**src/rtl/input_debounce_pkg.sv**
```systemverilog
// input_debounce_pkg: shared state encoding and default parameters for the debouncer
package input_debounce_pkg;
   typedef enum logic {
      ST_STABLE   = 1'b0,
      ST_SETTLING = 1'b1
   } state_t;
   localparam int DEBOUNCE_DEFAULT = 16;
   localparam int CNT_W_DEFAULT    = 5;
endpackage

```
**src/rtl/debounce_channel.sv**
```systemverilog
// debounce_channel: two-flop synchroniser, hold-count FSM, clean level and edge pulses
// clk/rst   : rising-edge clock, synchronous active-high reset
// raw       : asynchronous input pin
// level     : debounced level
// rise/fall : one-cycle pulses on level transitions
// idle      : channel FSM is in STABLE
module debounce_channel
   import input_debounce_pkg::*;
#(
   parameter int DEBOUNCE_CYCLES = DEBOUNCE_DEFAULT,
   parameter int CNT_W           = CNT_W_DEFAULT
) (
   input  logic clk,
   input  logic rst,
   input  logic raw,
   output logic level,
   output logic rise,
   output logic fall,
   output logic idle
);
   localparam logic [CNT_W-1:0] LAST = CNT_W'(DEBOUNCE_CYCLES - 1);
   logic s1, s2, done, level_n;
   state_t st, st_n;
   logic [CNT_W-1:0] cnt, cnt_n;
   // done marks the accept edge; st_n covers both states since a match always returns to STABLE
   always_comb begin
      done    = st == ST_SETTLING && s2 != level && cnt == LAST;
      st_n    = (s2 != level && !done) ? ST_SETTLING : ST_STABLE;
      cnt_n   = st_n == ST_SETTLING ? (st == ST_STABLE ? CNT_W'(1) : cnt + CNT_W'(1)) : '0;
      level_n = done ? s2 : level;
   end
   always_ff @(posedge clk) begin
      if (rst) begin
         s1    <= 1'b0;
         s2    <= 1'b0;
         st    <= ST_STABLE;
         cnt   <= '0;
         level <= 1'b0;
         rise  <= 1'b0;
         fall  <= 1'b0;
      end else begin
         s1    <= raw;
         s2    <= s1;
         st    <= st_n;
         cnt   <= cnt_n;
         level <= level_n;
         rise  <= done & s2;
         fall  <= done & ~s2;
      end
   end
   assign idle = st == ST_STABLE;
endmodule

```
**src/rtl/input_debounce.sv**
```systemverilog
// input_debounce: two independent debounced channels plus a registered both-stable flag
// clk/rst            : rising-edge clock, synchronous active-high reset
// a_raw/b_raw        : asynchronous raw inputs
// a/b                : debounced levels
// a_rise/a_fall etc. : one-cycle transition pulses per channel
// stable             : both channels were in STABLE on the previous cycle
module input_debounce
   import input_debounce_pkg::*;
#(
   parameter int DEBOUNCE_CYCLES = DEBOUNCE_DEFAULT,
   parameter int CNT_W           = CNT_W_DEFAULT
) (
   input  logic clk,
   input  logic rst,
   input  logic a_raw,
   input  logic b_raw,
   output logic a,
   output logic b,
   output logic a_rise,
   output logic a_fall,
   output logic b_rise,
   output logic b_fall,
   output logic stable
);
   logic a_idle, b_idle;
   debounce_channel #(.DEBOUNCE_CYCLES(DEBOUNCE_CYCLES), .CNT_W(CNT_W)) u_a (
      .clk(clk), .rst(rst), .raw(a_raw), .level(a), .rise(a_rise), .fall(a_fall), .idle(a_idle)
   );
   debounce_channel #(.DEBOUNCE_CYCLES(DEBOUNCE_CYCLES), .CNT_W(CNT_W)) u_b (
      .clk(clk), .rst(rst), .raw(b_raw), .level(b), .rise(b_rise), .fall(b_fall), .idle(b_idle)
   );
   always_ff @(posedge clk) begin
      if (rst) stable <= 1'b1;
      else     stable <= a_idle & b_idle;
   end
endmodule

```
**config.mk**
```make
export PLATFORM = ihp-sg13g2
export DESIGN_NAME = input_debounce
export DESIGN_NICKNAME = d
export VERILOG_FILES = /design/src/rtl/input_debounce_pkg.sv /design/src/rtl/debounce_channel.sv /design/src/rtl/input_debounce.sv
export SDC_FILE = /design/constraint.sdc
export NUM_CORES = 1
export LEC_CHECK = 0
export BUFFER_PORTS_ARGS = -buffer_cell sg13g2_buf_1
export CORE_UTILIZATION = 40
export DETAILED_ROUTE_END_ITERATION = 8
export PLACE_DENSITY = 0.64
export SETUP_SLACK_MARGIN = 0.3
export SLEW_MARGIN = 15
export SYNTH_ARGS = -nofsm -noshare
export SYNTH_HDL_FRONTEND = slang
export SYNTH_SLANG_ARGS = --single-unit
```
**constraint.sdc**
```tcl
create_clock -name clk -period 1.5 [get_ports clk]
set_input_delay 0.225 -clock clk [delete_from_list [all_inputs] [get_ports clk]]
set_output_delay 0.225 -clock clk [all_outputs]
set_load 0.05 [all_outputs]
```
==> metrics.txt, run 1 <==
WHS around 0.17 ns; Yosys reg bits 23; # diodes 0; Yosys warning total 1; initial core utilization 0.438; max-cap violation count 0; wire per inst between 15 and 20 um; post-CTS resize count 0; share of layout cells above drive strength 1 0.0833; worst r2r dst u_b.fall$_SDFF_PP0_; VDD IR-drop max 0.00732 V; syn avg cell area 21.2 um2; Critical Path RT about 1.3 ns; Pwr Density 523 nW/um2; largest cells by area after synthesis dfrbpq_1 66%, nor2b_1 5.3%, xor2_1 5.1%; Crit Path Category reg2out; clock buffer depth 2; Detail Route Antenna Nets 0; Layout Skew roughly 0.0091 ns; CORE AREA a little under 4000 um2; Yosys cell types 19; CTS sink cnt 23; TNS Setup 0 ns; fin nets between 100 and 150; crit-path max FO 5; Initial DRT Pass Iterations 3; Worst Setup SP u_b.level$_SDFFE_PP0P_; CP arrival 0.66 ns; power consumption 1.05 mW; commonest cells after routing, fill and taps aside 23 x dfrbpq_1, 23 x tiehi, 12 x buf_1; fillers approximately 230; DR DRC count 0; final hold vios 0; Vias/cell slightly below 5; setup repair bufs after CTS 0; vias in the first global route between 600 and 700; multi-input logic area between 500 and 600 um2; final slew viol count 0; Post-Route WL ~2200 um; hold crit path type in2reg; Setup crit end kind output port; CTS root buf buf_2; area share of the largest cell type after synthesis 0.656; critical path depth 1; I/O pin count 11; die area just over 10000 um2; Fmax 1.13 GHz; ratio of final minimum period to clock period 0.590; P_leak between 100 and 150 nW; Hold Buf Count CTS 0; top_reg_cell synth dfrbpq_1; first-pass GRT wire length roughly 3600 um; Slew @ Worst Pin around 0.22 ns; RePlAce Congestion 0.471; Global Route Usage Sum 0.0354; register area share after synthesis 0.656; largest net degree at the start of global routing 8; drt initial violations 14; CTS tree done; Syn Inst Count 81; Placed Area between 1500 and 2000 um2; crit start category flip-flop; Die W slightly above 100 um; slowest stage delay, CP approximately 0.24 ns; via count 595; family with the most delay on the worst path flip-flops; reg-to-reg critical path startpoint u_b.cnt[0]$_SDFF_PP0_; Buf/Inv on CP 1; relative slew slack 0.912; post-route minimum period between 0.8 and 0.9 ns; PortBufs 10; Synth-to-Final Area Change 16.9%; CP max-delay cell dfrbpq_1; initial antenna violation count 0; Register-to-Register Setup Slack around 0.7 ns; crit path capture b; clock slew seen by the registers of the worst setup and hold paths roughly 0.060 ns; # H-tree levels 2; max-fanout violation count 0; Clock Latency Late Sink about 0.20 ns; # rows 16; unrepaired setup endpoints after global routing false; DIE HEIGHT around 100 um; synthesized area around 1700 um2; # setup viols final 0; CTS Buf Count 5; post-detail-place hpwl approximately 1600 um; Reg2Reg Depth 3; Final Cell Area 2010 um2; FF/Latch Area approximately 1100 um2; tap cells 0; CP cell instances buf_1; total grt overflow 0; status finished clean; area leader, netlist dfrbpq_1
[registers in the layout, indices dropped and copies added, names as in the netlist]
| signal | cells |
|---|---|
| u_b.s1 | 1 |
| u_a.cnt | 5 |
| stable | 1 |
| u_b.s2 | 1 |
| u_b.level | 1 |
| u_a.rise | 1 |
| u_b.fall | 1 |
| u_b.st | 1 |
| u_a.st | 1 |
| u_a.s2 | 1 |
| u_a.fall | 1 |
| u_b.rise | 1 |
| u_b.cnt | 5 |
| u_a.level | 1 |
| u_a.s1 | 1 |
[cells in the mapped netlist, drive strengths merged (2+ instances only)]
cell,n
dfrbpq,23
nor2b,10
nand2,6
nor2,6
nor3,6
xor2,6
nand2b,4
nand3,4
inv,3
a221oi,2
and2,2
and4,2
mux2,2
xnor2,2
[worst reg2reg max path: cells and delay by family, from the launching register on]
family | cells | stage delay (ns)
AND/OR/NAND/NOR | 3 | 0.43
flip-flops | 1 | 0.25
[cells by family (layout without fill, tap and decap cells)]
family,Yosys count,after routing,share of synthesized area
AOI/OAI and AO/OA,3,3,0.0222
xor gates and xnor gates,8,8,0.0677
buffers and inverters,4,21,0.0137
DFF,23,23,0.656
muxes,2,2,0.0211
other,1,23,0.00423
and+or+nand+nor,40,40,0.215
[power by group]
part | total [mW] | switching [mW] | internal [mW]
Sequential | 0.831 | 0.00364 | 0.827
Combinational | 0.0238 | 0.0152 | 0.00862
Clock | 0.195 | 0.126 | 0.0688
[worst min-delay path by stage]
stage                           start                end  cells after the start
finish                          a_raw  u_a.s1$_SDFF_PP0_                      2
floorplan           u_a.s1$_SDFF_PP0_  u_a.s2$_SDFF_PP0_                      1
global route                    a_raw  u_a.s1$_SDFF_PP0_                      2
global placement    u_b.s1$_SDFF_PP0_  u_b.s2$_SDFF_PP0_                      1
detailed placement  u_a.s1$_SDFF_PP0_  u_a.s2$_SDFF_PP0_                      1
CTS                             b_raw  u_b.s1$_SDFF_PP0_                      2
[metrics by stage]
stage	utilization	worst slack (ns)	std cells
after floorplan	-	0.640	103
after global placement	0.499	0.603	114
after detailed placement	0.499	0.570	114
after CTS	0.512	0.589	120
after global routing	0.512	0.547	120
final	0.512	0.615	120
[cell type report]
class | count | area share
Multi-Input combinational cell | 53 | 0.278
Timing Repair Buffer | 12 | 0.0434
Inverter | 3 | 0.00814
Clock buffer | 5 | 0.0226
Clock inverter | 1 | 0.00271
Sequential cell | 23 | 0.561
Tie cell | 23 | 0.0832
[routing by layer]
metal | vias to the layer above | track usage | wire length, um | share of wire
Metal4 | 0 | 0 | 0 | 0
Metal3 | 0 | 0.0566 | 948 | 0.44
Metal1 | 338 | - | - | -
Metal2 | 257 | 0.0891 | 1210 | 0.56
Metal5 | - | 0 | 0 | 0
Note: power is estimated with default switching activity, not from simulation.
==> run 2: changes to the inputs <==
==> constraint.sdc (replaced) <==
create_clock -name clk -period 0.9 [get_ports clk]
set_input_delay 0.135 -clock clk [delete_from_list [all_inputs] [get_ports clk]]
set_output_delay 0.135 -clock clk [all_outputs]
set_load 0.05 [all_outputs]
==> metrics.txt, run 2 (synthesis gave the netlist of run 1 again) <==
status finished clean (unchanged); post-detail-place hpwl 1630 um (unchanged); CP cell instances and4_2 > nand2_2 > mux2_1 (was buf_1); CTS root buf buf_2 (unchanged); max-fanout violation count 0 (unchanged); Layout Skew 0.00223 ns (was 0.00910 ns); Critical Path RT 0.98 ns (was 1.27 ns); CP arrival 0.85 ns (was 0.66 ns); post-route minimum period 0.770 ns; Initial DRT Pass Iterations 5 (was 3); via count 708 (was 595); I/O pin count 11 (unchanged); Pwr Density 738 nW/um2 (was 523 nW/um2); crit-path max FO 3 (was 5); total grt overflow 0 (unchanged); Global Route Usage Sum 0.0399 (was 0.0354); CTS tree done (unchanged); Setup crit end kind flip-flop (was output port); reg-to-reg critical path startpoint u_a.cnt[0]$_SDFF_PP0_ (was u_b.cnt[0]$_SDFF_PP0_); max-cap violation count 0 (unchanged); biggest regs u_a.cnt: 5 flops, u_b.cnt: 5 flops (unchanged); Vias/cell 4.75 (was 4.96); first-pass GRT wire length 4150 um (was 3600 um); crit path capture u_a.level$_SDFFE_PP0P_ (was b); hold crit path type in2reg (unchanged); largest net degree at the start of global routing 9 (was 8); ratio of final minimum period to clock period 0.855; # H-tree levels 2 (unchanged); Register-to-Register Setup Slack 0.13 ns (was 0.68 ns); Crit Path Category reg2reg (was reg2out); crit start category flip-flop (unchanged); Synth-to-Final Area Change 41.9% (was 16.9%); fin cells 149 (was 120); Post-Route WL 2600 um (was 2160 um); TNS Setup 0 ns (unchanged); DR DRC count 0 (unchanged); CP max-delay cell and4_2 (was dfrbpq_1); wire per inst 17.4 um (was 18.0 um); clock slew seen by the registers of the worst setup and hold paths 0.07 ns (was 0.06 ns); DIE HEIGHT 101 um (unchanged); CTS sink cnt 23 (unchanged); placed cells 115 (was 114); slowest stage delay, CP 0.21 ns (was 0.24 ns); die area 10100 um2 (unchanged); Die W 101 um (unchanged); drt initial violations 45 (was 14); commonest cells after routing, fill and taps aside 25 x buf_1, 23 x tiehi, 15 x dfrbpq_2 (was 23 x dfrbpq_1, 23 x tiehi, 12 x buf_1); RePlAce Congestion 0.455 (was 0.471); # rows 16 (unchanged); family with the most delay on the worst path simple AND/OR/NAND/NOR gates (was flip-flops); # diodes 0 (unchanged); CTS Buf Count 5 (unchanged); tap cells 0 (unchanged); Buf/Inv on CP 0 (was 1); P_leak 104 nW (was 124 nW); worst r2r dst u_a.level$_SDFFE_PP0P_ (was u_b.fall$_SDFF_PP0_); initial antenna violation count 0 (unchanged); power consumption 1.80 mW (was 1.05 mW); # setup viols final 0 (unchanged); final hold vios 0 (unchanged); Worst Setup SP u_a.cnt[0]$_SDFF_PP0_ (was u_b.level$_SDFFE_PP0P_); Fmax roughly 1.3 GHz; Detail Route Antenna Nets 0 (unchanged); vias in the first global route 678 (was 635); fin nets 152 (was 125); final slew viol count 0 (unchanged); VDD IR-drop max 0.00407 V (was 0.00732 V); Clock Latency Late Sink 0.20 ns (about the same); Reg2Reg Depth 3 (unchanged); Hold Buf Count CTS 0 (unchanged); CORE AREA 3920 um2 (unchanged); clock buffer depth 2 (unchanged); critical path depth 3 (was 1); relative slew slack 0.930 (was 0.912); share of layout cells above drive strength 1 0.349 (was 0.0833); initial core utilization 0.438 (unchanged); most common cell after layout, fill and taps aside buf_1; Slew @ Worst Pin 0.176 ns (was 0.222 ns); PortBufs 10 (unchanged); unrepaired setup endpoints after global routing true (was false)
[run 2: worst min path at each step]
stage | from | cells past startpoint | endpoint
2_1_floorplan | rst | 1 | u_b.st$_SDFF_PP0_
3_3_place_gp | u_a.s1$_SDFF_PP0_ | 1 | u_a.s2$_SDFF_PP0_
3_5_place_dp | u_a.s1$_SDFF_PP0_ | 1 | u_a.s2$_SDFF_PP0_
4_1_cts | b_raw | 2 | u_b.s1$_SDFF_PP0_
5_1_grt | a_raw | 2 | u_a.s1$_SDFF_PP0_
6_report | b_raw | 2 | u_b.s1$_SDFF_PP0_
[run 2: area by class of cell]
cell class / instances / area, um2
fill: 217 / 1480
sequential: 23 / 1150
multi-input combinational: 53 / 613
timing repair buffer: 39 / 419
tie: 23 / 167
clock buffer: 7 / 59.9
inverter: 3 / 16.3
clock inverter: 1 / 5.44
[run 2: what timing repair did]
action                                  4_1_cts  5_1_grt
hold endpoints to repair                      0        0
cloned                                        0        0
setup buffers                                13       13
resized for setup                            34        9
endpoints found under the setup margin       25       25
pin swaps                                    10        7
[run 2: power by group]
part / internal, mW / switching [mW]
Combinational: 0.0231 / 0.0308
Sequential: 1.38 / 0.00515
Clock: 0.139 / 0.213
[run 2: routing by layer]
layer   vias up  GRT usage  routed length, um
Metal5        -          0                  0
Metal4        0    0.00198                 78
Metal3       11     0.0514                941
Metal2      301      0.115               1580
Metal1      396          -                  -
[run 2: per-stage QoR]
step	util	hold WS (ns)	worst slack, ns	cell area, um2
after floorplan	-	0.198	0.170	1900
after global placement	0.506	0.249	0.147	1980
after detailed placement	0.506	0.258	0.127	1980
after CTS	0.591	0.0633	0.152	2320
after global routing	0.621	0.0527	0.0872	2430
final	0.621	0.0780	0.130	2430
==> run 3: changes to the inputs <==
--- a/config.mk
+++ b/config.mk
@@ -6,9 +6,10 @@
 export NUM_CORES = 1
 export LEC_CHECK = 0
 export BUFFER_PORTS_ARGS = -buffer_cell sg13g2_buf_1
-export CORE_UTILIZATION = 40
+export CORE_AREA = 18 18 81 84
 export DETAILED_ROUTE_END_ITERATION = 8
-export PLACE_DENSITY = 0.64
+export DIE_AREA = 0 0 99 102
+export PLACE_DENSITY = 0.69
 export SETUP_SLACK_MARGIN = 0.3
 export SLEW_MARGIN = 15
 export SYNTH_ARGS = -nofsm -noshare
==> metrics.txt, run 3 (synthesis gave the netlist of run 1 again) <==
status finished clean (unchanged); commonest cells after routing, fill and taps aside 23 x tiehi, 20 x buf_1, 14 x dfrbpq_2 (was 25 x buf_1, 23 x tiehi, 15 x dfrbpq_2); total grt overflow 0 (unchanged); DR DRC count 0 (unchanged); crit-path max FO 5 (was 3); share of layout cells above drive strength 1 0.343 (was 0.349); Metal2 wire length 1550 um (was 1580 um); Die W 99 um (was 101 um); Sequential Power Share 0.774 (about the same); CTS tree done (unchanged); PortBufs 10 (unchanged); Clk pwr share 0.197 (was 0.196); CTS root buf buf_2 (unchanged); switching power 0.250 mW (was 0.249 mW); first-pass GRT wire length 4290 um (was 4150 um); initial antenna violation count 0 (unchanged); max-fanout violation count 0 (unchanged); Metal3 routed WL 921 um (was 941 um); VDD IR-drop max 0.00679 V (was 0.00407 V); hold crit path type in2reg (unchanged); fin nets 143 (was 152); Slew @ Worst Pin 0.159 ns (was 0.176 ns); post-route minimum period 0.758 ns (was 0.770 ns); drt initial violations 20 (was 45); final slew viol count 0 (unchanged); RePlAce Congestion 0.462 (was 0.455); Post-Route WL 2550 um (was 2600 um); CP arrival 0.84 ns (was 0.85 ns); Critical Path RT 0.98 ns (about the same); TNS Setup 0 ns (unchanged); post-detail-place hpwl 1650 um (was 1630 um); Crit Path Category reg2reg (unchanged); Vias/cell 4.78 (was 4.75); Metal4 WL 79 um (was 78 um); tap cells 0 (unchanged); Clock Latency Late Sink 0.20 ns (about the same); ratio of final minimum period to clock period 0.842 (was 0.855); # diodes 0 (unchanged); CORE AREA 4010 um2 (was 3920 um2); # H-tree levels 2 (unchanged); power consumption 1.79 mW (was 1.80 mW); Fmax 1.32 GHz (was 1.30 GHz); Detail Route Antenna Nets 0 (unchanged); unrepaired setup endpoints after global routing true (unchanged); Setup crit end kind flip-flop (unchanged); DIE HEIGHT 102 um (was 101 um); via count 669 (was 708); Hold Buf Count CTS 0 (unchanged); Logic pwr share 0.029 (was 0.030); Synth-to-Final Area Change 37.0% (was 41.9%); final hold vios 0 (unchanged); # setup viols final 0 (unchanged); clock buffer depth 2 (unchanged); clock slew seen by the registers of the worst setup and hold paths 0.07 ns (about the same); wire per inst 18.2 um (was 17.4 um); internal cell power 1.54 mW (was 1.55 mW); Global Route Usage Sum 0.0397 (was 0.0399); crit start category flip-flop (unchanged); vias in the first global route 734 (was 678); most common cell after layout, fill and taps aside tiehi (was buf_1); Layout Skew 0.00556 ns (was 0.00223 ns); # rows 17 (was 16); I/O pin count 11 (unchanged); largest net degree at the start of global routing 9 (unchanged); CTS Buf Count 5 (unchanged); Sw Ratio 0.140 (was 0.139); Pwr Density 762 nW/um2 (was 738 nW/um2); P_leak 116 nW (was 104 nW); max-cap violation count 0 (unchanged); die area 10100 um2 (about the same); Register-to-Register Setup Slack 0.14 ns (was 0.13 ns); biggest regs u_a.cnt: 5 flops, u_b.cnt: 5 flops (unchanged); initial core utilization 0.428 (was 0.438); relative slew slack 0.937 (was 0.930); CTS sink cnt 23 (unchanged); Initial DRT Pass Iterations 4 (was 5)
[run 3: cell count changes in the layout (fill, tap and decap cells not counted)]
cell | previous run | this run
dfrbpq_2 | 15 | 14
nand2b_1 | 3 | 2
nand2b_2 | 1 | 2
buf_1 | 25 | 20
dfrbpq_1 | 8 | 9
buf_8 | 7 | 6
buf_2 | 13 | 10
[run 3: final timing paths]
check / startpoint / endpoint / cells past startpoint
max: u_b.level$_SDFFE_PP0P_ / u_b.cnt[3]$_SDFF_PP0_ / 4
min: a_raw / u_a.s1$_SDFF_PP0_ / 2
max reg2reg: u_b.level$_SDFFE_PP0P_ / u_b.cnt[3]$_SDFF_PP0_ / 4
min reg2reg: u_a.s1$_SDFF_PP0_ / u_a.s2$_SDFF_PP0_ / 1
[run 3: power groups by stage]
| stage | Clock, mW | Sequential (mW) | Combinational, mW |
|---|---|---|---|
| after detailed placement | 0 | 1.41 | 0.0393 |
| after CTS | 0.368 | 1.39 | 0.0469 |
| after global routing | 0.404 | 1.38 | 0.0581 |
| final | 0.354 | 1.39 | 0.0512 |
| after global placement | 0 | 1.41 | 0.0383 |
| after floorplan | 0 | 1.41 | 0.0278 |
[run 3: area by class of cell]
| type | count | area (um2) |
|---|---|---|
| repair buffers | 30 | 332 |
| clock buffers | 7 | 59.9 |
| multi-input cells | 53 | 619 |
| inverters | 3 | 16.3 |
| clock inverters | 1 | 5.44 |
| tie cells | 23 | 167 |
| fillers | 214 | 1660 |
| flip-flops and latches | 23 | 1150 |
[run 3: repair_timing]
action,in CTS,in global routing
endpoints found under the setup margin,25,25
gates resized for setup,33,6
cloned,0,0
setup buffers,13,5
pin swaps,11,6
[run 3: metrics by stage]
step / area (um2) / util / cells / hold WS [ns] / setup WS [ns]
2_1_floorplan: 1900 / - / 103 / 0.198 / 0.170
3_3_place_gp: 1980 / 0.493 / 114 / 0.250 / 0.164
3_5_place_dp: 1980 / 0.493 / 114 / 0.256 / 0.151
4_1_cts: 2300 / 0.573 / 135 / 0.0672 / 0.150
5_1_grt: 2350 / 0.586 / 140 / 0.0574 / 0.0901
6_report: 2350 / 0.586 / 140 / 0.0797 / 0.142
[run 3: critical path: stages, from the launching register on]
cell and delay, ns:
dfrbpq_2 0.23, xor2_1 0.12, nand3_1 0.12, buf_2 0.12, nor2_1 0.05
[run 3: per-layer routing]
metal / global-route usage / part of all wire / up-vias
Metal1: - / - / 377
Metal2: 0.110 / 0.61 / 279
Metal5: 0 / 0 / -
Metal3: 0.0546 / 0.36 / 13
Metal4: 0 / 0.031 / 0
